Note: the PDK is modified. The flow below ran on ASAP7 with modified .lib files, in which the cells' delays, pin capacitances and power were randomly rescaled. The results are therefore not those of the original ASAP7. The other PDK files (.lef, .gds, wire RC) are unchanged.

### src/rtl/ahb_slave_mux_dec.sv
// AHB-Lite address decoder and response multiplexer: one master, four slaves and a
// built-in default slave that answers unmapped NONSEQ/SEQ transfers with a two-cycle ERROR.
//
// Default-slave states:
//   state | meaning
//   IDLE  | no error in progress; OKAY with zero wait states
//   ERR1  | first error cycle: HREADY=0, HRESP=1
//   ERR2  | second error cycle: HREADY=1, HRESP=1
module ahb_slave_mux_dec #(
  parameter logic [31:0] BASE0 = 32'h0000_0000,
  parameter logic [31:0] MASK0 = 32'hFFFF_0000,
  parameter logic [31:0] BASE1 = 32'h2000_0000,
  parameter logic [31:0] MASK1 = 32'hFFFF_0000,
  parameter logic [31:0] BASE2 = 32'h4000_0000,
  parameter logic [31:0] MASK2 = 32'hFFFF_F000,
  parameter logic [31:0] BASE3 = 32'h4000_1000,
  parameter logic [31:0] MASK3 = 32'hFFFF_F000
) (
  input  logic        HCLK,
  input  logic        HRESETn,
  input  logic [31:0] HADDR,
  input  logic [1:0]  HTRANS,
  output logic        HSEL_S0,
  output logic        HSEL_S1,
  output logic        HSEL_S2,
  output logic        HSEL_S3,
  input  logic        HREADYOUT_S0,
  input  logic        HREADYOUT_S1,
  input  logic        HREADYOUT_S2,
  input  logic        HREADYOUT_S3,
  input  logic [31:0] HRDATA_S0,
  input  logic [31:0] HRDATA_S1,
  input  logic [31:0] HRDATA_S2,
  input  logic [31:0] HRDATA_S3,
  input  logic        HRESP_S0,
  input  logic        HRESP_S1,
  input  logic        HRESP_S2,
  input  logic        HRESP_S3,
  input  logic        HEXOKAY_S0,
  input  logic        HEXOKAY_S1,
  input  logic        HEXOKAY_S2,
  input  logic        HEXOKAY_S3,
  output logic        HREADY,
  output logic [31:0] HRDATA,
  output logic        HRESP,
  output logic        HEXOKAY
);

  typedef enum logic [2:0] {D_S0, D_S1, D_S2, D_S3, D_DEF, D_NONE} dsel_t;
  typedef enum logic [1:0] {IDLE, ERR1, ERR2} def_state_t;

  logic [3:0] match;
  logic [3:0] hsel;
  logic       no_match;
  logic       err_entry;
  logic       def_hready;
  logic       def_hresp;
  dsel_t      asel;
  dsel_t      dsel;
  def_state_t def_state;

  assign match[0] = ((HADDR & MASK0) == BASE0);
  assign match[1] = ((HADDR & MASK1) == BASE1);
  assign match[2] = ((HADDR & MASK2) == BASE2);
  assign match[3] = ((HADDR & MASK3) == BASE3);
  assign no_match = ~|match;

  // Fixed priority so overlapping regions resolve to the lowest index.
  always_comb begin
    hsel = 4'b0000;
    asel = D_DEF;
    if (match[0]) begin
      hsel = 4'b0001;
      asel = D_S0;
    end else if (match[1]) begin
      hsel = 4'b0010;
      asel = D_S1;
    end else if (match[2]) begin
      hsel = 4'b0100;
      asel = D_S2;
    end else if (match[3]) begin
      hsel = 4'b1000;
      asel = D_S3;
    end
  end

  assign HSEL_S0 = hsel[0];
  assign HSEL_S1 = hsel[1];
  assign HSEL_S2 = hsel[2];
  assign HSEL_S3 = hsel[3];

  assign err_entry = HREADY & no_match & HTRANS[1];

  always_ff @(posedge HCLK or negedge HRESETn) begin
    if (!HRESETn) begin
      dsel <= D_NONE;
    end else if (HREADY) begin
      dsel <= asel;
    end
  end

  // HREADY/HRESP for the default slave are registered next to the state.
  always_ff @(posedge HCLK or negedge HRESETn) begin
    if (!HRESETn) begin
      def_state  <= IDLE;
      def_hready <= 1'b1;
      def_hresp  <= 1'b0;
    end else begin
      case (def_state)
        IDLE: begin
          if (err_entry) begin
            def_state  <= ERR1;
            def_hready <= 1'b0;
            def_hresp  <= 1'b1;
          end
        end
        ERR1: begin
          def_state  <= ERR2;
          def_hready <= 1'b1;
          def_hresp  <= 1'b1;
        end
        ERR2: begin
          if (err_entry) begin
            def_state  <= ERR1;
            def_hready <= 1'b0;
            def_hresp  <= 1'b1;
          end else begin
            def_state  <= IDLE;
            def_hready <= 1'b1;
            def_hresp  <= 1'b0;
          end
        end
        default: begin
          def_state  <= IDLE;
          def_hready <= 1'b1;
          def_hresp  <= 1'b0;
        end
      endcase
    end
  end

  always_comb begin
    HREADY  = 1'b1;
    HRDATA  = 32'h0;
    HRESP   = 1'b0;
    HEXOKAY = 1'b0;
    case (dsel)
      D_S0: begin
        HREADY  = HREADYOUT_S0;
        HRDATA  = HRDATA_S0;
        HRESP   = HRESP_S0;
        HEXOKAY = HEXOKAY_S0;
      end
      D_S1: begin
        HREADY  = HREADYOUT_S1;
        HRDATA  = HRDATA_S1;
        HRESP   = HRESP_S1;
        HEXOKAY = HEXOKAY_S1;
      end
      D_S2: begin
        HREADY  = HREADYOUT_S2;
        HRDATA  = HRDATA_S2;
        HRESP   = HRESP_S2;
        HEXOKAY = HEXOKAY_S2;
      end
      D_S3: begin
        HREADY  = HREADYOUT_S3;
        HRDATA  = HRDATA_S3;
        HRESP   = HRESP_S3;
        HEXOKAY = HEXOKAY_S3;
      end
      D_DEF: begin
        HREADY = def_hready;
        HRESP  = def_hresp;
      end
      default: begin
        HREADY  = 1'b1;
        HRDATA  = 32'h0;
        HRESP   = 1'b0;
        HEXOKAY = 1'b0;
      end
    endcase
  end

endmodule

### config.mk
export PLATFORM = asap7
export DESIGN_NAME = ahb_slave_mux_dec
export DESIGN_NICKNAME = d
export VERILOG_FILES = /design/src/rtl/ahb_slave_mux_dec.sv
export SDC_FILE = /design/constraint.sdc
export NUM_CORES = 1
export LEC_CHECK = 0
export BC_NLDM_LIB_FILES = /design/modified/asap7sc7p5t_AO_RVT_FF_nldm_211120.lib /design/modified/asap7sc7p5t_INVBUF_RVT_FF_nldm_220122.lib /design/modified/asap7sc7p5t_OA_RVT_FF_nldm_211120.lib /design/modified/asap7sc7p5t_SIMPLE_RVT_FF_nldm_211120.lib /design/modified/asap7sc7p5t_SEQ_RVT_FF_nldm_220123.lib
export BUFFER_PORTS_ARGS = -buffer_cell BUFx2_ASAP7_75t_R
export CORE_MARGIN = 1.2
export CORE_UTILIZATION = 34
export CORNER = BC
export DETAILED_ROUTE_END_ITERATION = 8
export MAX_ROUTING_LAYER = M5
export PLACE_DENSITY = 0.88
export SETUP_SLACK_MARGIN = 40.0
export SYNTH_ARGS = -nofsm -noshare
export SYNTH_HDL_FRONTEND = slang
export SYNTH_SLANG_ARGS = --single-unit
### constraint.sdc
# times in ps, capacitances in fF
create_clock -name HCLK -period 589 [get_ports HCLK]
set_input_delay 147.25 -clock HCLK [delete_from_list [all_inputs] [get_ports HCLK]]
set_output_delay 147.25 -clock HCLK [all_outputs]
set_load 2 [all_outputs]
### asap7_excerpts/config.mk
# From asap7/config.mk (excerpt)
# The design's config.mk overrides what is set with ?=.
export DONT_USE_CELLS          = *x1p*_ASAP7* *xp*_ASAP7*
export DONT_USE_CELLS          += SDF* ICG*
export IO_PLACER_H             ?= M4
export IO_PLACER_V             ?= M5
export PLACE_DENSITY ?= 0.60
export MIN_ROUTING_LAYER       ?= M2
export MIN_CLK_ROUTING_LAYER   ?= M4
export MAX_ROUTING_LAYER       ?= M7
### asap7_excerpts/tech.lef
# From asap7/lef/asap7_tech_1x_201209.lef (excerpt)
LAYER M1
  TYPE ROUTING ;
  DIRECTION VERTICAL ;
  PITCH 0.036 ;
  WIDTH 0.018 ;
END M1
LAYER M2
  TYPE ROUTING ;
  DIRECTION HORIZONTAL ;
  WIDTH 0.018 ;
  PITCH 0.045 0.036 ;
END M2
LAYER M3
  TYPE ROUTING ;
  DIRECTION VERTICAL ;
  PITCH 0.036 ;
  WIDTH 0.018 ;
END M3
LAYER M4
  TYPE ROUTING ;
  DIRECTION HORIZONTAL ;
  PITCH 0.048 ;
  WIDTH 0.024 ;
END M4
LAYER M5
  TYPE ROUTING ;
  DIRECTION VERTICAL ;
  PITCH 0.048 ;
  WIDTH 0.024 ;
END M5
LAYER M6
  TYPE ROUTING ;
  DIRECTION HORIZONTAL ;
  PITCH 0.064 ;
  WIDTH 0.032 ;
END M6
LAYER M7
  TYPE ROUTING ;
  DIRECTION VERTICAL ;
  PITCH 0.064 ;
  WIDTH 0.032 ;
  TYPE ROUTING ;
  DIRECTION VERTICAL ;
END M7
# From asap7/lef/asap7sc7p5t_28_R_1x_220121a.lef (excerpt)
SITE asap7sc7p5t
  CLASS CORE ;
  SIZE 0.054 BY 0.270 ;
END asap7sc7p5t
### asap7_excerpts/setRC.tcl
# From asap7/setRC.tcl (excerpt)
# Resistance in kohm and capacitance in fF, per um of wire. Final timing uses extracted values instead.
set_layer_rc -layer M2 -resistance 4.62311E-02 -capacitance 1.84542E-01
set_layer_rc -layer M3 -resistance 3.63251E-02 -capacitance 1.53955E-01
set_layer_rc -layer M4 -resistance 2.03083E-02 -capacitance 1.89434E-01
set_layer_rc -layer M5 -resistance 1.93005E-02 -capacitance 1.71593E-01
set_layer_rc -layer M6 -resistance 1.18619E-02 -capacitance 1.76146E-01
set_layer_rc -layer M7 -resistance 1.25311E-02 -capacitance 1.47030E-01
set_wire_rc -signal -resistance 3.23151E-02 -capacitance 1.73323E-01
set_wire_rc -clock -resistance 5.13971E-02 -capacitance 1.44549E-01
### asap7_excerpts/modified/cells.lib
/* modified .lib: these are not the original PDK's values */
/* An excerpt, not the whole library; the values are the modified ones that the flow read. It holds,
   for a selection of cell families, the type with the most instances after synthesis (run 1). Some
   cells of the worst setup path after layout (run 1) are included. Delay tables are given for some
   arcs of that path, cut to the rows and columns near its slews and loads. Where several tables fit
   an arc's edges, the slowest sets its delay; tables that set no delay on this path are left out.
   Further tables are examples, with their first few index points only. Units and nominal
   conditions, the same in each file, are given once. Other cells, attributes and tables are
   omitted. */
/* /design/modified/asap7sc7p5t_AO_RVT_FF_nldm_211120.lib (modified) */
library (asap7sc7p5t_AO_RVT_FF_nldm_211120) {
  delay_model : table_lookup;
  capacitive_load_unit (1,ff);
  leakage_power_unit : "1pW";
  time_unit : "1ps";
  voltage_unit : "1V";
  input_threshold_pct_fall : 50;
  input_threshold_pct_rise : 50;
  nom_voltage : 0.77;
  output_threshold_pct_fall : 50;
  output_threshold_pct_rise : 50;
  slew_lower_threshold_pct_fall : 10;
  slew_lower_threshold_pct_rise : 10;
  slew_upper_threshold_pct_fall : 90;
  slew_upper_threshold_pct_rise : 90;
  lu_table_template (delay_template_7x7_x1) {
    variable_1 : input_net_transition;
    variable_2 : total_output_net_capacitance;
  }
  power_lut_template (power_template_7x7_x1) {
    variable_1 : input_transition_time;
    variable_2 : total_output_net_capacitance;
  }
  cell (AO221x1_ASAP7_75t_R) {
    area : 0.1458;
    leakage_power () {
      value : 50.4622;
    }
    pin (Y) {
      direction : output;
      function : "(A1 * A2) + (B1 * B2) + (C)";
      timing () {
        related_pin : "C";
        timing_sense : positive_unate;
        timing_type : combinational;
        when : "(A1 * !A2 * B1 * !B2)";
        cell_fall (delay_template_7x7_x1) {
          index_1 ("10, 20");
          index_2 ("0.72, 1.44");
          values ( \
            "26.5237, 29.6137", \
            "29.2393, 32.3206" \
          );
        }
      }
      internal_power () {
        related_pin : "C";
        when : "(!A1 * !A2 * !B1 * !B2)";
        rise_power (power_template_7x7_x1) {
          index_1 ("5, 10");
          index_2 ("0.72, 1.44, 2.88");
          values ( \
            "0.0718463, 0.0747243, 0.0779218", \
            "0.0697386, 0.072482, 0.0749981" \
          );
        }
      }
    }
    pin (A1) {
      direction : input;
      capacitance : 0.51391;
    }
    pin (A2) {
      direction : input;
      capacitance : 0.480408;
    }
    pin (B1) {
      direction : input;
      capacitance : 0.559026;
    }
    pin (B2) {
      direction : input;
      capacitance : 0.526834;
    }
    pin (C) {
      direction : input;
      capacitance : 0.523724;
    }
  }
}
/* /design/modified/asap7sc7p5t_INVBUF_RVT_FF_nldm_220122.lib (modified) */
library (asap7sc7p5t_INVBUF_RVT_FF_nldm_211120) {
  lu_table_template (delay_template_7x7_x1) {
    variable_1 : input_net_transition;
    variable_2 : total_output_net_capacitance;
  }
  power_lut_template (power_template_7x7_x1) {
    variable_1 : input_transition_time;
    variable_2 : total_output_net_capacitance;
  }
  cell (BUFx2_ASAP7_75t_R) {
    area : 0.0729;
    leakage_power () {
      value : 73.062;
    }
    pin (Y) {
      direction : output;
      function : "A";
      timing () {
        related_pin : "A";
        timing_sense : positive_unate;
        timing_type : combinational;
        cell_fall (delay_template_7x7_x1) {
          index_1 ("10, 20, 40");
          index_2 ("1.44, 2.88");
          values ( \
            "11.5754, 13.2787", \
            "13.9821, 15.6921", \
            "17.6431, 19.4527" \
          );
        }
      }
      internal_power () {
        related_pin : "A";
        rise_power (power_template_7x7_x1) {
          index_1 ("5, 10");
          index_2 ("1.44, 2.88");
          values ( \
            "0.128425, 0.134286", \
            "0.124581, 0.129684" \
          );
        }
      }
    }
    pin (A) {
      direction : input;
      capacitance : 0.559731;
    }
  }
  cell (INVx1_ASAP7_75t_R) {
    area : 0.04374;
    leakage_power () {
      value : 22.5052;
    }
    pin (Y) {
      direction : output;
      function : "!A";
      timing () {
        related_pin : "A";
        timing_sense : negative_unate;
        timing_type : combinational;
        cell_fall (delay_template_7x7_x1) {
          index_1 ("20, 40, 80");
          index_2 ("1.44, 2.88, 5.76");
          values ( \
            "11.6842, 16.5127, 24.4366", \
            "14.9692, 21.4984, 31.3374", \
            "19.0037, 27.6242, 40.9709" \
          );
        }
      }
    }
    pin (A) {
      direction : input;
      capacitance : 0.690553;
    }
  }
}
/* /design/modified/asap7sc7p5t_SIMPLE_RVT_FF_nldm_211120.lib (modified) */
library (asap7sc7p5t_SIMPLE_RVT_FF_nldm_250407) {
  lu_table_template (delay_template_7x7) {
    variable_1 : input_net_transition;
    variable_2 : total_output_net_capacitance;
  }
  cell (AND2x2_ASAP7_75t_R) {
    area : 0.08748;
    cell_leakage_power : 63.9726;
    leakage_power () {
      value : 63.9726;
    }
    pin (Y) {
      direction : output;
      function : "(A * B)";
    }
    pin (A) {
      direction : input;
      capacitance : 0.508974;
    }
    pin (B) {
      direction : input;
      capacitance : 0.51931;
    }
  }
  cell (AND3x1_ASAP7_75t_R) {
    area : 0.08748;
    pin (Y) {
      direction : output;
      function : "(A * B * C)";
      timing () {
        related_pin : "A";
        timing_sense : positive_unate;
        timing_type : combinational;
        cell_fall (delay_template_7x7) {
          index_1 ("20, 40, 80");
          index_2 ("11.52, 23.04");
          values ( \
            "52.7129, 87.8485", \
            "57.3392, 92.5057", \
            "63.4478, 98.7137" \
          );
        }
      }
    }
    pin (A) {
      direction : input;
      capacitance : 0.58799;
    }
    pin (B) {
      direction : input;
      capacitance : 0.551202;
    }
    pin (C) {
      direction : input;
      capacitance : 0.580875;
    }
  }
  cell (NAND2x1_ASAP7_75t_R) {
    area : 0.08748;
    cell_leakage_power : 59.1485;
    leakage_power () {
      value : 59.1485;
    }
    pin (Y) {
      direction : output;
      function : "(!A) + (!B)";
      timing () {
        related_pin : "A";
        timing_sense : negative_unate;
        timing_type : combinational;
        cell_rise (delay_template_7x7) {
          index_1 ("5, 10");
          index_2 ("0.72, 1.44, 2.88");
          values ( \
            "8.76308, 11.0256, 15.4237", \
            "10.6152, 12.8913, 17.3193" \
          );
        }
      }
    }
    pin (A) {
      direction : input;
      capacitance : 1.02503;
    }
    pin (B) {
      direction : input;
      capacitance : 1.02652;
    }
  }
  cell (NOR2x1_ASAP7_75t_R) {
    area : 0.08748;
    cell_leakage_power : 24.3126;
    leakage_power () {
      value : 24.3126;
    }
    pin (Y) {
      direction : output;
      function : "(!A * !B)";
      timing () {
        related_pin : "A";
        timing_sense : negative_unate;
        timing_type : combinational;
        cell_rise (delay_template_7x7) {
          index_1 ("5, 10");
          index_2 ("0.72, 1.44, 2.88");
          values ( \
            "8.71783, 11.145, 15.8923", \
            "10.2837, 12.7884, 17.5594" \
          );
        }
      }
    }
    pin (A) {
      direction : input;
      capacitance : 1.22017;
    }
    pin (B) {
      direction : input;
      capacitance : 1.23669;
    }
  }
  cell (OR4x1_ASAP7_75t_R) {
    area : 0.10206;
    cell_leakage_power : 34.828;
    leakage_power () {
      value : 34.828;
    }
    pin (Y) {
      direction : output;
      function : "(A) + (B) + (C) + (D)";
      timing () {
        related_pin : "A";
        timing_sense : positive_unate;
        timing_type : combinational;
        cell_rise (delay_template_7x7) {
          index_1 ("5, 10, 20");
          index_2 ("0.72, 1.44, 2.88");
          values ( \
            "8.15597, 9.83996, 12.9982", \
            "9.32132, 11.0073, 14.1748", \
            "10.9277, 12.6473, 15.8417" \
          );
        }
      }
    }
    pin (A) {
      direction : input;
      capacitance : 0.624084;
    }
    pin (B) {
      direction : input;
      capacitance : 0.582963;
    }
    pin (C) {
      direction : input;
      capacitance : 0.581717;
    }
    pin (D) {
      direction : input;
      capacitance : 0.598921;
    }
  }
  cell (TIEHIx1_ASAP7_75t_R) {
    area : 0.04374;
    cell_leakage_power : 0.432423;
    leakage_power () {
      value : 0.432423;
    }
    pin (H) {
      direction : output;
      function : "1";
    }
  }
}
/* /design/modified/asap7sc7p5t_SEQ_RVT_FF_nldm_220123.lib (modified) */
library (asap7sc7p5t_SEQ_RVT_FF_nldm_220123) {
  lu_table_template (delay_template_7x7) {
    variable_1 : input_net_transition;
    variable_2 : total_output_net_capacitance;
  }
  power_lut_template (passive_power_template_7x1) {
    variable_1 : input_transition_time;
  }
  cell (DFFASRHQNx1_ASAP7_75t_R) {
    area : 0.37908;
    leakage_power () {
      value : 83.8952;
    }
    pin (QN) {
      direction : output;
      function : "IQN";
      timing () {
        related_pin : "CLK";
        timing_sense : non_unate;
        timing_type : rising_edge;
        cell_rise (delay_template_7x7) {
          index_1 ("5, 10, 20");
          index_2 ("2.88, 5.76, 11.52");
          values ( \
            "57.8817, 69.9793, 90.558", \
            "59.7917, 71.8868, 92.5118", \
            "63.1764, 75.2751, 95.8924" \
          );
        }
      }
    }
    pin (CLK) {
      direction : input;
      capacitance : 0.442774;
      internal_power () {
        when : "(!D * !RESETN * !SETN * !QN)";
        rise_power (passive_power_template_7x1) {
          index_1 ("5, 10, 20");
          values ( \
            "0.197355, 0.194499, 0.191733" \
          );
        }
      }
    }
    pin (D) {
      direction : input;
      capacitance : 0.548618;
    }
    pin (RESETN) {
      direction : input;
      capacitance : 0.70656;
    }
    pin (SETN) {
      direction : input;
      capacitance : 1.02472;
    }
    ff (IQN,IQNN) {
      clear : "!SETN";
      clocked_on : "CLK";
      next_state : "!D";
      preset : "!RESETN";
    }
  }
}
Results with the modified .lib:
After elaboration in Yosys (flattened, before gate mapping). Index checks and enable logic that the tools add are counted.

Register bits after elaboration: 7. Word-level logic and storage cells: 42. Input bits: 176. Output and inout bits: 39.

Muxes and demuxes: 21. Eq/ne operators: 10. Bitwise logic cells: 2. Reductions and logical operators: 5.

Operators with widths (count): 32-bit one-hot mux with 4 select lines (1); 20-bit by 19-bit == test with 1-bit output (second input constant) (2); 32-bit zero test (1); 16-bit by 14-bit == test with 1-bit output (second input constant) (1); 4-bit two-way mux (4); 3-bit two-way mux (4); 1-bit one-hot mux with 5 select lines (2); 3-bit by 2-bit == test with 1-bit output (second input constant) (2); 2-bit one-hot mux with 3 select lines (1); 1-bit two-way mux (5); 1-bit one-hot mux with 4 select lines (1); 4-bit OR reduction (1); 3-bit by 1-bit == test with 1-bit output (second input constant) (1); 3-bit == test (second input constant) (1); 3-bit zero test (1); 1-bit one-hot mux with 3 select lines (1); 1-bit AND (2); 2-bit by 1-bit == test with 1-bit output (second input constant) (1); 2-bit == test (second input constant) (1); 2-bit zero test (1); 2-bit two-way mux (1); 2-bit inequality test (second input constant) (1); 1-bit one-hot mux with 2 select lines (1); 1-bit zero test (1).

Longest topological paths before layout. Gate-level depths: netlist (run 1).

Depth in word-level cells: 7. Depth in mapped cells: 5. Depth with buffers taken out: 5.

Worst setup path after synthesis (run 1). No wires, ideal clock.

Path kind: input-to-output. From: input port HREADYOUT_S0. To: output port HREADY. Buffers on the path: 0. Stages on the path: 4. Data required time: 441.8 ps. Slack: 194.9 ps. Data arrival time: 246.9 ps. Cells stage by stage: AND3x1 -> AO31x2 -> AO211x2 -> AND2x2.

Longest elaborated chain between the ends: 1.

RTL lines: from (decl) (RTL line 27) `input logic HREADYOUT_S0,`; 1-bit one-hot mux with 5 select lines (RTL line 147) `case (dsel)`; to (decl) (RTL line 43) `output logic HREADY,`.

No other way between the ends.

Final worst setup path (run 1).
From: register dsel[0]. To: output port HRDATA[21].

Longest elaborated chain between the ends: 2. Elaborated cells on any way between the ends: 5.

RTL lines: from (decl) (RTL line 59) `dsel_t dsel;`; from (signal assigned) (RTL line 98) `dsel <= asel;`; 3-bit by 2-bit == test with 1-bit output, or another cell as far along (RTL line 147); 32-bit one-hot mux with 4 select lines * (RTL line 147); to (decl) (RTL line 44) `output logic [31:0] HRDATA,`.

Every way passes the cells marked *; elsewhere a longest branch is shown, timed or not.

Use of the excerpt's cells after synthesis (run 1).
Instances and area: AO221x1 (count 33, area of all instances 4.811 µm²); BUFx2 (count 12, area of all instances 0.875 µm²); INVx1 (count 10, area of all instances 0.437 µm²); AND2x2 (count 8, area of all instances 0.700 µm²); DFFASRHQNx1 (count 7, area of all instances 2.654 µm²); AND3x1 (count 7, area of all instances 0.612 µm²); OR4x1 (count 4, area of all instances 0.408 µm²); NOR2x1 (count 2, area of all instances 0.175 µm²); NAND2x1 (count 1, area of all instances 0.087 µm²); TIEHIx1 (count 1, area of all instances 0.044 µm²); other types (13) (count 52, area of all instances 6.794 µm²); total (count 137, area of all instances 17.598 µm²).

Worst setup path after layout (run 1), arc by arc. With extracted wires. A load is pins plus wire; the timer also models wire resistance, so a delay can differ from the table's value at that load.

Path kind: reg-to-output. Launch clock arrival: 20.2 ps.

Arcs: DFFASRHQNx1 (pins CLK->QN, edge in and out rise->rise, wire delay to the input 0.0 ps, slew at the input 7.3 ps, fanout 7, output load 5.61 fF, arc delay 70.0 ps); INVx1 (pins A->Y, edge in and out rise->fall, wire delay to the input 0.5 ps, slew at the input 54.9 ps, fanout 5, output load 3.85 fF, arc delay 27.4 ps); AND3x1 (pins A->Y, edge in and out fall->fall, wire delay to the input 0.3 ps, slew at the input 36.6 ps, fanout 34, output load 19.90 fF, arc delay 79.1 ps); AO22x1 (pins B1->Y, edge in and out fall->fall, wire delay to the input 5.0 ps, slew at the input 143.5 ps, fanout 1, output load 0.75 fF, arc delay 51.9 ps); AO221x1 (pins C->Y, edge in and out fall->fall, wire delay to the input 0.1 ps, slew at the input 13.7 ps, fanout 1, output load 0.75 fF, arc delay 27.7 ps); BUFx2 (pins A->Y, edge in and out fall->fall, wire delay to the input 0.1 ps, slew at the input 10.9 ps, fanout 1, output load 2.48 fF, arc delay 12.9 ps).

Data arrival time: 295.3 ps. Data required time: 441.8 ps. Slack: 146.4 ps.

Results with the modified .lib:
==> results of run 1 <==
## area by class of cell
cell class,count,area (sq um),area share (%)
Inverter,10,0.437,1.30
Clock buffer,4,0.292,0.865
Tap cell,52,1.52,4.50
Multi-Input combinational cell,107,13.6,40.3
Tie cell,7,0.306,0.908
Timing Repair Buffer,204,14.9,44.2
Sequential cell,7,2.65,7.87
## logic make-up after synthesis
group | count (synthesis) | share of synthesized area (%)
and+or+nand+nor | 28 | 16.1
AOI/OAI and AO/OA | 79 | 61.1
buffers and inverters | 22 | 7.46
DFF | 7 | 15.1
other | 1 | 0.249
## worst max-delay path by stage
stage	depth (start not counted)	to	from
CTS	5	HRDATA[9]	dsel[0]$_DFFE_PN1P_
finish	5	HRDATA[21]	dsel[0]$_DFFE_PN1P_
floorplan	4	HREADY	HREADYOUT_S0
global placement	6	HREADY	HREADYOUT_S0
global route	5	HRDATA[21]	dsel[0]$_DFFE_PN1P_
detailed placement	5	HRDATA[9]	dsel[0]$_DFFE_PN1P_
## report_power, final
group | switching [mW] | internal (mW)
registers | 0.00321 | 0.0122
logic | 0.0158 | 0.0193
clock network | 0.00578 | 0.00510
## synth_stat cells
cell type and count:
TIEHIx1_ASAP7_75t_R 1, NOR2x1_ASAP7_75t_R 2, AND3x1_ASAP7_75t_R 7, AO21x2_ASAP7_75t_R 1, OR4x1_ASAP7_75t_R 4, AO22x1_ASAP7_75t_R 33, INVx1_ASAP7_75t_R 10, NAND2x1_ASAP7_75t_R 1
AO222x2_ASAP7_75t_R 1, AO31x2_ASAP7_75t_R 1, OR3x1_ASAP7_75t_R 1, DFFASRHQNx1_ASAP7_75t_R 7, AND5x2_ASAP7_75t_R 1, AND4x1_ASAP7_75t_R 1, OR5x1_ASAP7_75t_R 1, OR2x2_ASAP7_75t_R 1
AO21x1_ASAP7_75t_R 8, AND2x2_ASAP7_75t_R 8, AO211x2_ASAP7_75t_R 1, AOI211x1_ASAP7_75t_R 1, NOR3x1_ASAP7_75t_R 1, AO221x1_ASAP7_75t_R 33, BUFx2_ASAP7_75t_R 12
## state kept, by name (all words and copies together) (netlist names)
register	count
def_state	2
dsel	3
def_hresp	1
def_hready	1
## stage by stage
stage | setup WS (ps) | cell area [sq um]
2_1_floorplan | 195 | 17.9
3_3_place_gp | 172 | 33.4
3_5_place_dp | 171 | 33.4
4_1_cts | 148 | 33.7
5_1_grt | 132 | 33.7
6_report | 146 | 33.7
## critical path: cells and delay by family, from the launching register on
kind | cells | cell delay, ps
AND/OR/NAND/NOR | 1 | 79
AO/OA/AOI/OAI | 2 | 80
buffers and inverters | 2 | 40
flip-flops | 1 | 70
## per-layer routing
layer | up-vias | global-route usage [%] | routed length (microns)
M6 | 0 | - | 0
M1 | 993 | - | -
M2 | 1198 | 21.4 | 239
M7 | - | - | 0
M5 | 0 | 6.75 | 108
M4 | 98 | 7.85 | 217
M3 | 361 | 20.8 | 366
==> flow_summary.html, run 1 <==
<table>
<tr><th>Metric</th><th>Value</th></tr>
<tr><th colspan="2">Detailed routing</th></tr>
<tr><td>Post-detailed-route via-to-cell ratio</td><td>6.78</td></tr>
<tr><td>Number of detailed-routing iterations run before antenna repair</td><td>4</td></tr>
<tr><td>DRC violation count after routing</td><td>0</td></tr>
<tr><td>Final wirelength</td><td>931 microns</td></tr>
<tr><td>Average wire length per cell after detail routing</td><td>2.38 microns</td></tr>
<tr><td>Antenna viol nets, final</td><td>0</td></tr>
<tr><td>Total via count in the routed design</td><td>2650</td></tr>
<tr><td>DR iter-0 viols</td><td>129</td></tr>
<tr><th colspan="2">Clock tree</th></tr>
<tr><td>Clock input transition at the sequential cells of the worst setup and hold paths</td><td>7 ps</td></tr>
<tr><td>Post-CTS setup buffer count</td><td>0</td></tr>
<tr><td>CTS Hold Bufs</td><td>0</td></tr>
<tr><td>Clock insertion delay at the later pin of the skew report</td><td>20 ps</td></tr>
<tr><td>Clock root cell</td><td>BUFx2_ASAP7_75t_R</td></tr>
<tr><td>Number of clock buffers inserted by TritonCTS</td><td>3</td></tr>
<tr><td>Sink count of the clock tree</td><td>7</td></tr>
<tr><td>Number of buffers on the longest clock path</td><td>2</td></tr>
<tr><td>Number of H-tree levels</td><td>1</td></tr>
<tr><td>CTS-repair resized insts</td><td>0</td></tr>
<tr><td>CTS tree</td><td>built</td></tr>
<tr><th colspan="2">Yosys</th></tr>
<tr><td>Biggest area contributors in the synthesized netlist</td><td>AO221x1_ASAP7_75t_R 27%, AO22x1_ASAP7_75t_R 25%, DFFASRHQNx1_ASAP7_75t_R 15%, BUFx2_ASAP7_75t_R 5.0%, AND2x2_ASAP7_75t_R 4.0%</td></tr>
<tr><td>Area leader, netlist</td><td>AO221x1_ASAP7_75t_R</td></tr>
<tr><td>Post-Syn Area per Cell</td><td>0.128 sq um</td></tr>
<tr><td>YS warnings</td><td>1</td></tr>
<tr><td>Flip-flop and latch count after synthesis</td><td>7</td></tr>
<tr><td>Fraction of synthesized cell area taken by the top area cell type</td><td>27.3%</td></tr>
<tr><td>Cell count after synthesis</td><td>137</td></tr>
<tr><td>Yosys cell types</td><td>23</td></tr>
<tr><td>Sequential share of the synthesized area</td><td>15.1%</td></tr>
<tr><td>Area of the mapped netlist</td><td>17.6 sq um</td></tr>
<tr><th colspan="2">Worst setup path</th></tr>
<tr><td>Startpoint of the worst register-to-register path</td><td>dsel[1]$_DFFE_PN0P_</td></tr>
<tr><td>Signal arrival time at the worst endpoint</td><td>295 ps</td></tr>
<tr><td>Type of destination of the critical path</td><td>primary output</td></tr>
<tr><td>Reg-to-reg slack, setup</td><td>351 ps</td></tr>
<tr><td>Delay of the slowest cell on the worst path</td><td>79 ps</td></tr>
<tr><td>End of the worst register-to-register path</td><td>def_hresp$_DFFE_PN0P_</td></tr>
<tr><td>Required time reported for the critical path endpoint</td><td>442 ps</td></tr>
<tr><td>Crit path cell chain</td><td>INVx1 &gt; AND3x1 &gt; AO22x1 &gt; AO221x1 &gt; BUFx2</td></tr>
<tr><td>Class of the most critical setup path</td><td>reg2out</td></tr>
<tr><td>R2r worst-path depth</td><td>5</td></tr>
<tr><td>Worst-path fanout max</td><td>34</td></tr>
<tr><td>Crit path launch type</td><td>register</td></tr>
<tr><td>Cell with the largest stage delay on the worst path</td><td>AND3x1_ASAP7_75t_R</td></tr>
<tr><th colspan="2">Place</th></tr>
<tr><td>DPL Wire Length</td><td>814 microns</td></tr>
<tr><td>Number of cells in the design after placement</td><td>387</td></tr>
<tr><td>Number of I/O port buffers</td><td>201</td></tr>
<tr><td>Routability congestion estimate</td><td>0.671</td></tr>
<tr><th colspan="2">STA</th></tr>
<tr><td>Post-route setup TNS</td><td>0 ps</td></tr>
<tr><td>Layout Skew</td><td>0.818 ps</td></tr>
<tr><td>Worst hold slack after final layout</td><td>62.7 ps</td></tr>
<tr><td>Final-report setup violation count</td><td>0</td></tr>
<tr><td>Final number of hold-violating endpoints</td><td>0</td></tr>
<tr><td>Shortest clock period the worst path allows after layout</td><td>443 ps</td></tr>
<tr><td>Final count of pins violating max slew</td><td>0</td></tr>
<tr><td>Setup repair after global routing missed its margin</td><td>no</td></tr>
<tr><td>Tightest slew margin relative to the limit</td><td>46.5%</td></tr>
<tr><td>Peak clock frequency supported by timing</td><td>2260 MHz</td></tr>
<tr><td>Share of the cycle needed by the critical path after routing</td><td>75.1%</td></tr>
<tr><td>Slew @ Worst Pin</td><td>171 ps</td></tr>
<tr><th colspan="2">Min path</th></tr>
<tr><td>Worst min path class</td><td>reg2reg</td></tr>
<tr><td>Destination of the worst hold path</td><td>def_state[1]$_DFFE_PN0P_</td></tr>
<tr><td>Start point of the worst hold path</td><td>def_state[1]$_DFFE_PN0P_</td></tr>
<tr><td>Hold depth</td><td>1</td></tr>
<tr><th colspan="2">GRT</th></tr>
<tr><td>Total overflow reported by the global router</td><td>0</td></tr>
<tr><td>Maximum number of pins on one net before global-route repair</td><td>35</td></tr>
<tr><td>Vias in the first global route</td><td>2622</td></tr>
<tr><td>Global-route wire length before repair</td><td>1310 microns</td></tr>
<tr><td>Total global-route track usage</td><td>14.9%</td></tr>
<tr><th colspan="2">Job</th></tr>
<tr><td>Number of violations of the max-capacitance limit</td><td>0</td></tr>
<tr><th colspan="2">Power</th></tr>
<tr><td>Overall power</td><td>0.0614 mW</td></tr>
<tr><td>Pwr/cell area</td><td>1820 nW/um^2</td></tr>
<tr><td>Leakage power</td><td>14.8 nW</td></tr>
<tr><td>Worst VDD drop</td><td>0.000454 V</td></tr>
<tr><th colspan="2">Finish</th></tr>
<tr><td>Top library cells by usage in the layout, fill and taps aside</td><td>205 x BUFx2_ASAP7_75t_R, 33 x AO22x1_ASAP7_75t_R, 33 x AO221x1_ASAP7_75t_R</td></tr>
<tr><td>Proportion of layout cells with a drive suffix above 1</td><td>65.5%</td></tr>
<tr><td>Non-filler instance count after layout</td><td>391</td></tr>
<tr><td>Ant diodes</td><td>0</td></tr>
<tr><td>Final core occ</td><td>67.4%</td></tr>
<tr><td>Filler cell count in the final layout</td><td>284</td></tr>
<tr><td>Leading cell type in the layout, fill and taps excluded</td><td>BUFx2_ASAP7_75t_R</td></tr>
<tr><td>Layout-stage area growth over the synthesis result</td><td>91.6%</td></tr>
<tr><td>Number of nets at the end of the flow</td><td>516</td></tr>
<tr><th colspan="2">Floorplanning</th></tr>
<tr><td>Standard-cell rows</td><td>26</td></tr>
<tr><td>Area inside the core boundary</td><td>50.0 sq um</td></tr>
<tr><td>Die boundary height</td><td>9.59 microns</td></tr>
<tr><td>Area of the die</td><td>92.0 sq um</td></tr>
<tr><td>Die Width</td><td>9.59 microns</td></tr>
<tr><td>Initial Utilization</td><td>35.2%</td></tr>
<tr><td>Top Ports</td><td>215</td></tr>
<tr><th colspan="2">Run status</th></tr>
<tr><td>Result of the run</td><td>complete, no violations</td></tr>
</table>
(Power assumes the default switching activity.)
==> run 2, diff against run 1 <==
--- a/config.mk
+++ b/config.mk
@@ -5,14 +5,15 @@
 export SDC_FILE = /design/constraint.sdc
 export NUM_CORES = 1
 export LEC_CHECK = 0
+export ABC_AREA = 1
 export BC_NLDM_LIB_FILES = /design/modified/asap7sc7p5t_AO_RVT_FF_nldm_211120.lib /design/modified/asap7sc7p5t_INVBUF_RVT_FF_nldm_220122.lib /design/modified/asap7sc7p5t_OA_RVT_FF_nldm_211120.lib /design/modified/asap7sc7p5t_SIMPLE_RVT_FF_nldm_211120.lib /design/modified/asap7sc7p5t_SEQ_RVT_FF_nldm_220123.lib
 export BUFFER_PORTS_ARGS = -buffer_cell BUFx2_ASAP7_75t_R
 export CORE_MARGIN = 1.2
-export CORE_UTILIZATION = 34
+export CORE_UTILIZATION = 36
 export CORNER = BC
 export DETAILED_ROUTE_END_ITERATION = 8
 export MAX_ROUTING_LAYER = M5
-export PLACE_DENSITY = 0.88
+export PLACE_DENSITY = 0.83
 export SETUP_SLACK_MARGIN = 40.0
 export SYNTH_ARGS = -nofsm -noshare
 export SYNTH_HDL_FRONTEND = slang
==> constraint.sdc (replaced) <==
# times in ps, capacitances in fF
create_clock -name HCLK -period 410 [get_ports HCLK]
set_input_delay 102.5 -clock HCLK [delete_from_list [all_inputs] [get_ports HCLK]]
set_output_delay 102.5 -clock HCLK [all_outputs]
set_load 2 [all_outputs]
Results with the modified .lib:
==> run 2 against run 1 <==
Combinational power rose to 8.3 times the previous value. Highest routed layer unchanged. Final area up 16%. Critical path type unchanged. Largest cell class is now multi-input gates. Worst hold slack worse by 6.1 ps.
==> flow_summary.html, run 2 <==
<table>
<tr><th>Metric</th><th>Value</th></tr>
<tr><th colspan="2">Yosys</th></tr>
<tr><td>Sequential share of the synthesized area</td><td>11.4% (was 15.1%)</td></tr>
<tr><td>Dominant cell by count in the synthesized netlist</td><td>INVx1_ASAP7_75t_R</td></tr>
<tr><td>Post-Syn Area per Cell</td><td>0.102 sq um (was 0.128 sq um)</td></tr>
<tr><td>Fraction of synthesized cell area taken by the top area cell type</td><td>19.0% (was 27.3%)</td></tr>
<tr><td>Area leader, netlist</td><td>AO32x1_ASAP7_75t_R (was AO221x1_ASAP7_75t_R)</td></tr>
<tr><td>Yosys cell types</td><td>27 (was 23)</td></tr>
<tr><td>Flip-flop and latch count after synthesis</td><td>7 (unchanged)</td></tr>
<tr><td>Most used standard cells in the synthesized netlist</td><td>40 x INVx1_ASAP7_75t_R, 38 x AO32x1_ASAP7_75t_R, 31 x OR2x2_ASAP7_75t_R, 20 x NAND2x1_ASAP7_75t_R, 20 x OAI21x1_ASAP7_75t_R (was 33 x AO221x1_ASAP7_75t_R, 33 x AO22x1_ASAP7_75t_R, 12 x BUFx2_ASAP7_75t_R, 10 x INVx1_ASAP7_75t_R)</td></tr>
<tr><td>YS warnings</td><td>1 (unchanged)</td></tr>
<tr><td>Area of the mapped netlist</td><td>23.3 sq um (was 17.6 sq um)</td></tr>
<tr><td>Top_reg_cell synth</td><td>DFFASRHQNx1_ASAP7_75t_R (unchanged)</td></tr>
<tr><td>Share of synthesized registers carrying an async set or reset</td><td>100% (unchanged)</td></tr>
<tr><td>Biggest area contributors in the synthesized netlist</td><td>AO32x1_ASAP7_75t_R 19%, OR2x2_ASAP7_75t_R 12%, DFFASRHQNx1_ASAP7_75t_R 11%, OAI21x1_ASAP7_75t_R 10%, INVx1_ASAP7_75t_R 7.5% (was AO221x1_ASAP7_75t_R 27%, AO22x1_ASAP7_75t_R 25%, DFFASRHQNx1_ASAP7_75t_R 15%, BUFx2_ASAP7_75t_R 5.0%, AND2x2_ASAP7_75t_R 4.0%)</td></tr>
<tr><td>Cell count after synthesis</td><td>229 (was 137)</td></tr>
<tr><th colspan="2">Detailed routing</th></tr>
<tr><td>Routed wire length on M4</td><td>168 microns (was 217 microns)</td></tr>
<tr><td>Total via count in the routed design</td><td>3167 (was 2650)</td></tr>
<tr><td>Top sig layer</td><td>M5 (unchanged)</td></tr>
<tr><td>DRC violation count after routing</td><td>0 (unchanged)</td></tr>
<tr><td>M2 routed wirelength after detailed routing</td><td>339 microns (was 239 microns)</td></tr>
<tr><td>Number of detailed-routing iterations run before antenna repair</td><td>4 (unchanged)</td></tr>
<tr><td>WL M3</td><td>380 microns (was 366 microns)</td></tr>
<tr><td>Post-detailed-route via-to-cell ratio</td><td>6.53 (was 6.78)</td></tr>
<tr><td>Average wire length per cell after detail routing</td><td>2.03 microns (was 2.38 microns)</td></tr>
<tr><td>Antenna viol nets, final</td><td>0 (unchanged)</td></tr>
<tr><td>DR iter-0 viols</td><td>137 (was 129)</td></tr>
<tr><td>Final wirelength</td><td>984 microns (was 931 microns)</td></tr>
<tr><th colspan="2">Clock tree</th></tr>
<tr><td>Number of clock buffers inserted by TritonCTS</td><td>3 (unchanged)</td></tr>
<tr><td>Number of H-tree levels</td><td>1 (unchanged)</td></tr>
<tr><td>Clock input transition at the sequential cells of the worst setup and hold paths</td><td>8 ps (was 7 ps)</td></tr>
<tr><td>Clock root cell</td><td>BUFx2_ASAP7_75t_R (unchanged)</td></tr>
<tr><td>CTS Hold Bufs</td><td>0 (unchanged)</td></tr>
<tr><td>Number of buffers on the longest clock path</td><td>2 (unchanged)</td></tr>
<tr><td>CTS tree</td><td>built (unchanged)</td></tr>
<tr><td>Sink count of the clock tree</td><td>7 (unchanged)</td></tr>
<tr><td>Clock insertion delay at the later pin of the skew report</td><td>20 ps (about the same)</td></tr>
<tr><th colspan="2">Worst setup path</th></tr>
<tr><td>Crit path cell chain</td><td>INVx4 &gt; OR3x1 &gt; INVx2 &gt; NAND2x1 &gt; OAI21x1 &gt; AO221x1 &gt; BUFx2 (was INVx1 &gt; AND3x1 &gt; AO22x1 &gt; AO221x1 &gt; BUFx2)</td></tr>
<tr><td>Type of destination of the critical path</td><td>primary output (unchanged)</td></tr>
<tr><td>R2r worst-path depth</td><td>7 (was 5)</td></tr>
<tr><td>Largest delay share family, worst path</td><td>buffers and inverters (was compound AO/OA/AOI/OAI gates)</td></tr>
<tr><td>Worst-path fanout max</td><td>31 (was 34)</td></tr>
<tr><td>Required time reported for the critical path endpoint</td><td>308 ps (was 442 ps)</td></tr>
<tr><td>Startpoint of the worst register-to-register path</td><td>dsel[0]$_DFFE_PN1P_ (was dsel[1]$_DFFE_PN0P_)</td></tr>
<tr><td>Delay of the slowest cell on the worst path</td><td>62 ps (was 79 ps)</td></tr>
<tr><td>Critical path buffers and inverters</td><td>3 (was 2)</td></tr>
<tr><td>End of the worst register-to-register path</td><td>def_hready$_DFFE_PN1P_ (was def_hresp$_DFFE_PN0P_)</td></tr>
<tr><td>Cell with the largest stage delay on the worst path</td><td>DFFASRHQNx1_ASAP7_75t_R (was AND3x1_ASAP7_75t_R)</td></tr>
<tr><td>Crit path launch type</td><td>register (unchanged)</td></tr>
<tr><td>Signal arrival time at the worst endpoint</td><td>252 ps (was 295 ps)</td></tr>
<tr><td>Class of the most critical setup path</td><td>reg2out (unchanged)</td></tr>
<tr><td>Reg-to-reg slack, setup</td><td>175 ps (was 351 ps)</td></tr>
<tr><th colspan="2">Floorplanning</th></tr>
<tr><td>Die Width</td><td>10.4 microns (was 9.59 microns)</td></tr>
<tr><td>Area inside the core boundary</td><td>62.6 sq um (was 50.0 sq um)</td></tr>
<tr><td>Initial Utilization</td><td>37.2% (was 35.2%)</td></tr>
<tr><td>Die boundary height</td><td>10.4 microns (was 9.59 microns)</td></tr>
<tr><td>Area of the die</td><td>109 sq um (was 92.0 sq um)</td></tr>
<tr><td>Top Ports</td><td>215 (unchanged)</td></tr>
<tr><td>Standard-cell rows</td><td>29 (was 26)</td></tr>
<tr><th colspan="2">Min path</th></tr>
<tr><td>Hold depth</td><td>2 (was 1)</td></tr>
<tr><td>Worst min path class</td><td>reg2reg (unchanged)</td></tr>
<tr><td>Start point of the worst hold path</td><td>def_state[1]$_DFFE_PN0P_ (unchanged)</td></tr>
<tr><td>Destination of the worst hold path</td><td>def_state[1]$_DFFE_PN0P_ (unchanged)</td></tr>
<tr><th colspan="2">STA</th></tr>
<tr><td>Slew @ Worst Pin</td><td>108 ps (was 171 ps)</td></tr>
<tr><td>Layout Skew</td><td>1.03 ps (was 0.818 ps)</td></tr>
<tr><td>Final-report setup violation count</td><td>0 (unchanged)</td></tr>
<tr><td>Share of the cycle needed by the critical path after routing</td><td>86.4%</td></tr>
<tr><td>Shortest clock period the worst path allows after layout</td><td>354 ps</td></tr>
<tr><td>Tightest slew margin relative to the limit</td><td>66.4% (was 46.5%)</td></tr>
<tr><td>Peak clock frequency supported by timing</td><td>2820 MHz</td></tr>
<tr><td>Post-route setup TNS</td><td>0 ps (unchanged)</td></tr>
<tr><td>Final number of hold-violating endpoints</td><td>0 (unchanged)</td></tr>
<tr><td>Setup repair after global routing missed its margin</td><td>no (unchanged)</td></tr>
<tr><td>Final count of pins violating max slew</td><td>0 (unchanged)</td></tr>
<tr><th colspan="2">Finish</th></tr>
<tr><td>Final core occ</td><td>62.6% (was 67.4%)</td></tr>
<tr><td>Filler cell count in the final layout</td><td>404 (was 284)</td></tr>
<tr><td>Proportion of layout cells with a drive suffix above 1</td><td>60.0% (was 65.5%)</td></tr>
<tr><td>Biggest registers after layout</td><td>dsel (3), def_state (2) (unchanged)</td></tr>
<tr><td>Number of nets at the end of the flow</td><td>604 (was 516)</td></tr>
<tr><td>Layout-stage area growth over the synthesis result</td><td>68.4% (was 91.6%)</td></tr>
<tr><td>Number of flip-flops under the largest register name</td><td>3 (unchanged)</td></tr>
<tr><td>Ant diodes</td><td>0 (unchanged)</td></tr>
<tr><td>Top register by number of flip-flops</td><td>dsel (unchanged)</td></tr>
<tr><td>Leading cell type in the layout, fill and taps excluded</td><td>BUFx2_ASAP7_75t_R (unchanged)</td></tr>
<tr><td>Top library cells by usage in the layout, fill and taps aside</td><td>205 x BUFx2_ASAP7_75t_R, 40 x INVx1_ASAP7_75t_R, 38 x AO32x1_ASAP7_75t_R (was 205 x BUFx2_ASAP7_75t_R, 33 x AO22x1_ASAP7_75t_R, 33 x AO221x1_ASAP7_75t_R)</td></tr>
<tr><th colspan="2">Power</th></tr>
<tr><td>Leakage power</td><td>16.3 nW (was 14.8 nW)</td></tr>
<tr><td>Pwr/cell area</td><td>8690 nW/um^2 (was 1820 nW/um^2)</td></tr>
<tr><td>Worst VDD drop</td><td>0.00177 V (was 0.000454 V)</td></tr>
<tr><th colspan="2">GRT</th></tr>
<tr><td>Maximum number of pins on one net before global-route repair</td><td>32 (was 35)</td></tr>
<tr><td>Total global-route track usage</td><td>13.6% (was 14.9%)</td></tr>
<tr><td>Global-route wire length before repair</td><td>1490 microns (was 1310 microns)</td></tr>
<tr><td>Vias in the first global route</td><td>3082 (was 2622)</td></tr>
<tr><td>Total overflow reported by the global router</td><td>0 (unchanged)</td></tr>
<tr><th colspan="2">Place</th></tr>
<tr><td>Number of I/O port buffers</td><td>201 (unchanged)</td></tr>
<tr><td>Routability congestion estimate</td><td>0.629 (was 0.671)</td></tr>
<tr><td>DPL Wire Length</td><td>843 microns (was 814 microns)</td></tr>
<tr><th colspan="2">Job</th></tr>
<tr><td>Number of violations of the max-capacitance limit</td><td>0 (unchanged)</td></tr>
<tr><th colspan="2">Run status</th></tr>
<tr><td>Result of the run</td><td>complete, no violations (unchanged)</td></tr>
</table>
-- run 2: changes by cell type after synthesis, moves of 20 or more --
cell                 previous run  this run
AO221x1_ASAP7_75t_R            33        11
AO22x1_ASAP7_75t_R             33         1
AO32x1_ASAP7_75t_R              0        38
INVx1_ASAP7_75t_R              10        40
OAI21x1_ASAP7_75t_R             0        20
OR2x2_ASAP7_75t_R               1        31
-- run 2: metrics by stage --
step	total power, mW	cell area, sq um	setup WS [ps]	hold WS [ps]	instances
global placement	0.319	38.7	53.0	55.2	479
CTS	0.342	39.2	56.1	57.6	485
finish	0.340	39.2	55.9	56.5	485
global route	0.358	39.2	46.0	59.1	485
detailed placement	0.323	38.7	48.7	56.9	479
floorplan	0.248	23.5	112	53.1	235
-- run 2: report_power, final --
part	internal, mW	switching, mW	total (mW)
logic	0.108	0.185	0.293
clock network	0.00734	0.00846	0.0158
registers	0.0234	0.00857	0.0319
-- run 2: cells by family (layout without fill, tap and decap cells) --
| kind of cell | Yosys count | count (layout) | share of synthesized area [%] |
|---|---|---|---|
| AO/OA/AOI/OAI | 78 | 78 | 42.0 |
| other | 1 | 7 | 0.188 |
| buffers and inverters | 64 | 256 | 15.4 |
| AND/OR/NAND/NOR | 79 | 79 | 31.0 |
| flip-flops | 7 | 7 | 11.4 |
-- run 2: worst max path at each step --
| stage | startpoint | end | slack, ps | cells past startpoint |
|---|---|---|---|---|
| 2_1_floorplan | HADDR[22] | HSEL_S2 | 112 | 5 |
| 3_3_place_gp | dsel[2]$_DFFE_PN1P_ | HEXOKAY | 53 | 7 |
| 3_5_place_dp | dsel[2]$_DFFE_PN1P_ | HEXOKAY | 49 | 7 |
| 4_1_cts | dsel[2]$_DFFE_PN1P_ | HEXOKAY | 56 | 7 |
| 5_1_grt | dsel[2]$_DFFE_PN1P_ | HEXOKAY | 46 | 7 |
| 6_report | dsel[2]$_DFFE_PN1P_ | HEXOKAY | 56 | 7 |
-- run 2: area by class of cell --
cell class	instances	area [sq um]	share of cell area (%)
well taps	58	1.69	4.32
multi-input cells	157	17.0	43.4
inverters	45	2.07	5.28
clock buffers	4	0.292	0.744
repair buffers	207	15.2	38.7
tie cells	7	0.306	0.782
flip-flops and latches	7	2.65	6.77
-- run 2: metal layers --
layer	up-vias	track usage (%)
M1	1219	-
M2	1520	22.5
M3	336	18.5
M4	92	5.63
M5	0	4.81
M6	0	-
M7	-	-
-- run 2: tightest hold or removal path: stages (launching register included) --
cell,delay (ps)
DFFASRHQNx1_ASAP7_75t_R,46
INVx1_ASAP7_75t_R,14
NOR2x1_ASAP7_75t_R,10
-- run 2: repair_timing --
action	CTS	global route
gates resized for setup	0	0
setup buffers	2	0
setup endpoints to repair	31	0
==> run 3, diff against run 2 <==
--- a/config.mk
+++ b/config.mk
@@ -9,11 +9,12 @@
 export BC_NLDM_LIB_FILES = /design/modified/asap7sc7p5t_AO_RVT_FF_nldm_211120.lib /design/modified/asap7sc7p5t_INVBUF_RVT_FF_nldm_220122.lib /design/modified/asap7sc7p5t_OA_RVT_FF_nldm_211120.lib /design/modified/asap7sc7p5t_SIMPLE_RVT_FF_nldm_211120.lib /design/modified/asap7sc7p5t_SEQ_RVT_FF_nldm_220123.lib
 export BUFFER_PORTS_ARGS = -buffer_cell BUFx2_ASAP7_75t_R
 export CORE_MARGIN = 1.2
-export CORE_UTILIZATION = 36
+export CORE_UTILIZATION = 37
 export CORNER = BC
+export CTS_BUF_LIST = BUFx8_ASAP7_75t_R
 export DETAILED_ROUTE_END_ITERATION = 8
 export MAX_ROUTING_LAYER = M5
-export PLACE_DENSITY = 0.83
+export PLACE_DENSITY = 0.85
 export SETUP_SLACK_MARGIN = 40.0
 export SYNTH_ARGS = -nofsm -noshare
 export SYNTH_HDL_FRONTEND = slang
Results with the modified .lib:
==> run 3 against run 2 <==
Sequential power rose by 3%. Combinational power fell by 1%. Die area fell by 2.1%. Critical path type unchanged. Utilization rose by 3.2 points. Via count rose by 0.16%. Register-to-register slack got worse by 2 ps. Clock power rose by 82%. Power rose by 2.8%. Clock-buffer cell count fell by 1. Cell count fell by 0.82%. Non-clock buffer count fell by 2.
==> flow_summary.html, run 3 (synthesis results as in run 2) <==
<table>
<tr><th>Metric</th><th>Value</th></tr>
<tr><th colspan="2">Run status</th></tr>
<tr><td>Result of the run</td><td>complete, no violations (unchanged)</td></tr>
<tr><th colspan="2">Power</th></tr>
<tr><td>Leakage power</td><td>16.5 nW (was 16.3 nW)</td></tr>
<tr><td>Worst VDD drop</td><td>0.00265 V (was 0.00177 V)</td></tr>
<tr><td>Pwr/cell area</td><td>8920 nW/um^2 (was 8690 nW/um^2)</td></tr>
<tr><th colspan="2">GRT</th></tr>
<tr><td>Total global-route track usage</td><td>14.0% (was 13.6%)</td></tr>
<tr><td>Total overflow reported by the global router</td><td>0 (unchanged)</td></tr>
<tr><td>Maximum number of pins on one net before global-route repair</td><td>35 (was 32)</td></tr>
<tr><td>Global-route wire length before repair</td><td>1500 microns (was 1490 microns)</td></tr>
<tr><td>Vias in the first global route</td><td>2996 (was 3082)</td></tr>
<tr><th colspan="2">Worst setup path</th></tr>
<tr><td>Crit path cell chain</td><td>INVx4 &gt; OR3x1 &gt; INVx3 &gt; NAND2x1 &gt; OAI21x1 &gt; AO221x1 &gt; BUFx2 (was INVx4 &gt; OR3x1 &gt; INVx2 &gt; NAND2x1 &gt; OAI21x1 &gt; AO221x1 &gt; BUFx2)</td></tr>
<tr><td>Type of destination of the critical path</td><td>primary output (unchanged)</td></tr>
<tr><td>CP endpoint</td><td>HEXOKAY (unchanged)</td></tr>
<tr><td>R2r worst-path depth</td><td>7 (unchanged)</td></tr>
<tr><td>End of the worst register-to-register path</td><td>def_hready$_DFFE_PN1P_ (unchanged)</td></tr>
<tr><td>Startpoint of the worst register-to-register path</td><td>dsel[0]$_DFFE_PN1P_ (unchanged)</td></tr>
<tr><td>Cell with the largest stage delay on the worst path</td><td>DFFASRHQNx1_ASAP7_75t_R (unchanged)</td></tr>
<tr><td>Launching element of the worst setup path</td><td>dsel[2]$_DFFE_PN1P_ (unchanged)</td></tr>
<tr><td>Crit path launch type</td><td>register (unchanged)</td></tr>
<tr><td>Delay of the slowest cell on the worst path</td><td>68 ps (was 62 ps)</td></tr>
<tr><td>Signal arrival time at the worst endpoint</td><td>251 ps (was 252 ps)</td></tr>
<tr><td>Reg-to-reg slack, setup</td><td>174 ps (was 175 ps)</td></tr>
<tr><td>Required time reported for the critical path endpoint</td><td>308 ps (about the same)</td></tr>
<tr><td>Worst-path fanout max</td><td>31 (unchanged)</td></tr>
<tr><td>Class of the most critical setup path</td><td>reg2out (unchanged)</td></tr>
<tr><th colspan="2">Detailed routing</th></tr>
<tr><td>Number of detailed-routing iterations run before antenna repair</td><td>4 (unchanged)</td></tr>
<tr><td>Antenna viol nets, final</td><td>0 (unchanged)</td></tr>
<tr><td>Routed wire length on M4</td><td>176 microns (was 168 microns)</td></tr>
<tr><td>Final wirelength</td><td>985 microns (was 984 microns)</td></tr>
<tr><td>Post-detailed-route via-to-cell ratio</td><td>6.59 (was 6.53)</td></tr>
<tr><td>Total via count in the routed design</td><td>3172 (was 3167)</td></tr>
<tr><td>DRC violation count after routing</td><td>0 (unchanged)</td></tr>
<tr><td>Average wire length per cell after detail routing</td><td>2.05 microns (was 2.03 microns)</td></tr>
<tr><td>DR iter-0 viols</td><td>135 (was 137)</td></tr>
<tr><td>WL M3</td><td>393 microns (was 380 microns)</td></tr>
<tr><td>M2 routed wirelength after detailed routing</td><td>316 microns (was 339 microns)</td></tr>
<tr><th colspan="2">STA</th></tr>
<tr><td>Worst hold slack after final layout</td><td>55.6 ps (was 56.5 ps)</td></tr>
<tr><td>Final count of pins violating max slew</td><td>0 (unchanged)</td></tr>
<tr><td>Post-route setup TNS</td><td>0 ps (unchanged)</td></tr>
<tr><td>Setup repair after global routing missed its margin</td><td>no (unchanged)</td></tr>
<tr><td>Final-report setup violation count</td><td>0 (unchanged)</td></tr>
<tr><td>Share of the cycle needed by the critical path after routing</td><td>86.2% (was 86.4%)</td></tr>
<tr><td>Final number of hold-violating endpoints</td><td>0 (unchanged)</td></tr>
<tr><td>Tightest slew margin relative to the limit</td><td>67.2% (was 66.4%)</td></tr>
<tr><td>Slew @ Worst Pin</td><td>105 ps (was 108 ps)</td></tr>
<tr><td>Layout Skew</td><td>0.464 ps (was 1.03 ps)</td></tr>
<tr><td>Peak clock frequency supported by timing</td><td>2830 MHz (was 2820 MHz)</td></tr>
<tr><td>Shortest clock period the worst path allows after layout</td><td>353 ps (was 354 ps)</td></tr>
<tr><th colspan="2">Finish</th></tr>
<tr><td>Filler cell count in the final layout</td><td>358 (was 404)</td></tr>
<tr><td>Final core occ</td><td>65.8% (was 62.6%)</td></tr>
<tr><td>Proportion of layout cells with a drive suffix above 1</td><td>59.5% (was 60.0%)</td></tr>
<tr><td>Leading cell type in the layout, fill and taps excluded</td><td>BUFx2_ASAP7_75t_R (unchanged)</td></tr>
<tr><td>Biggest registers after layout</td><td>dsel (3), def_state (2) (unchanged)</td></tr>
<tr><td>Top library cells by usage in the layout, fill and taps aside</td><td>201 x BUFx2_ASAP7_75t_R, 41 x INVx1_ASAP7_75t_R, 38 x AO32x1_ASAP7_75t_R (was 205 x BUFx2_ASAP7_75t_R, 40 x INVx1_ASAP7_75t_R, 38 x AO32x1_ASAP7_75t_R)</td></tr>
<tr><td>Number of nets at the end of the flow</td><td>602 (was 604)</td></tr>
<tr><td>Top register by number of flip-flops</td><td>dsel (unchanged)</td></tr>
<tr><td>Layout-stage area growth over the synthesis result</td><td>68.6% (was 68.4%)</td></tr>
<tr><td>Number of flip-flops under the largest register name</td><td>3 (unchanged)</td></tr>
<tr><td>Ant diodes</td><td>0 (unchanged)</td></tr>
<tr><th colspan="2">Floorplanning</th></tr>
<tr><td>Top Ports</td><td>215 (unchanged)</td></tr>
<tr><td>Die Width</td><td>10.3 microns (was 10.4 microns)</td></tr>
<tr><td>Die boundary height</td><td>10.3 microns (was 10.4 microns)</td></tr>
<tr><td>Initial Utilization</td><td>39.0% (was 37.2%)</td></tr>
<tr><td>Area of the die</td><td>107 sq um (was 109 sq um)</td></tr>
<tr><td>Area inside the core boundary</td><td>59.6 sq um (was 62.6 sq um)</td></tr>
<tr><td>Standard-cell rows</td><td>28 (was 29)</td></tr>
<tr><th colspan="2">Place</th></tr>
<tr><td>Number of I/O port buffers</td><td>201 (unchanged)</td></tr>
<tr><td>DPL Wire Length</td><td>837 microns (was 843 microns)</td></tr>
<tr><td>Routability congestion estimate</td><td>0.604 (was 0.629)</td></tr>
<tr><th colspan="2">Clock tree</th></tr>
<tr><td>CTS tree</td><td>built (unchanged)</td></tr>
<tr><td>Number of buffers on the longest clock path</td><td>2 (unchanged)</td></tr>
<tr><td>Sink count of the clock tree</td><td>7 (unchanged)</td></tr>
<tr><td>Number of clock buffers inserted by TritonCTS</td><td>3 (unchanged)</td></tr>
<tr><td>Number of H-tree levels</td><td>1 (unchanged)</td></tr>
<tr><td>Clock insertion delay at the later pin of the skew report</td><td>24 ps (was 20 ps)</td></tr>
<tr><td>Clock input transition at the sequential cells of the worst setup and hold paths</td><td>6 ps (was 8 ps)</td></tr>
<tr><td>Clock root cell</td><td>BUFx8_ASAP7_75t_R (was BUFx2_ASAP7_75t_R)</td></tr>
<tr><th colspan="2">Job</th></tr>
<tr><td>Number of violations of the max-capacitance limit</td><td>0 (unchanged)</td></tr>
<tr><th colspan="2">Min path</th></tr>
<tr><td>Worst min path class</td><td>reg2reg (unchanged)</td></tr>
</table>
## run 3: worst min-delay path by stage
stage	start	to	cells past startpoint
2_1_floorplan	def_state[1]$_DFFE_PN0P_	def_state[1]$_DFFE_PN0P_	2
3_3_place_gp	def_state[0]$_DFFE_PN0P_	def_state[1]$_DFFE_PN0P_	1
3_5_place_dp	def_state[1]$_DFFE_PN0P_	def_state[1]$_DFFE_PN0P_	2
4_1_cts	def_state[1]$_DFFE_PN0P_	def_state[1]$_DFFE_PN0P_	2
5_1_grt	def_state[0]$_DFFE_PN0P_	def_state[1]$_DFFE_PN0P_	1
6_report	def_state[0]$_DFFE_PN0P_	def_state[1]$_DFFE_PN0P_	1
## run 3: layout make-up
class	instances	area, sq um	area share [%]
clock buffer	3	0.525	1.34
clock inverter	1	0.0437	0.111
inverter	45	2.08	5.31
multi-input combinational	157	17.0	43.3
sequential	7	2.65	6.76
tap	56	1.63	4.16
tie	7	0.306	0.780
timing repair buffer	205	15.0	38.2
## run 3: through the flow
stage               setup slack [ps]  total power, mW  cell area, sq um  instances
floorplan                        112            0.248              23.5        235
global placement                75.3            0.318              38.7        477
detailed placement              73.6            0.322              38.7        477
CTS                             47.0            0.352              39.2        481
global route                    48.0            0.369              39.2        481
finish                          56.7            0.350              39.2        481
## run 3: where the power goes
group / internal [mW] / switching (mW)
logic: 0.106 / 0.183
registers: 0.0234 / 0.00937
clock network: 0.0191 / 0.00960
total: 0.148 / 0.202
## run 3: timing repair
action                     CTS  global route
setup endpoints to repair    0            23
setup buffers                0             0
gates resized for setup      0             1
hold buffers                 0             0
## run 3: worst max-delay path, delay by kind of cell (launching register included)
| kind | cells | cell delay, ps |
|---|---|---|
| buffers and inverters | 3 | 63 |
| AND/OR/NAND/NOR | 2 | 51 |
| flip-flops | 1 | 68 |
| AO/OA/AOI/OAI | 2 | 35 |
## run 3: per-layer routing
metal  track usage, %  up-vias  share of wire [%]
M7                  -        -                  0
M6                  -        0                  0
M5               6.01        0                9.8
M4               6.88       90                 18
M3               19.4      362                 40
M2               21.0     1505                 32
M1                  -     1215                  -
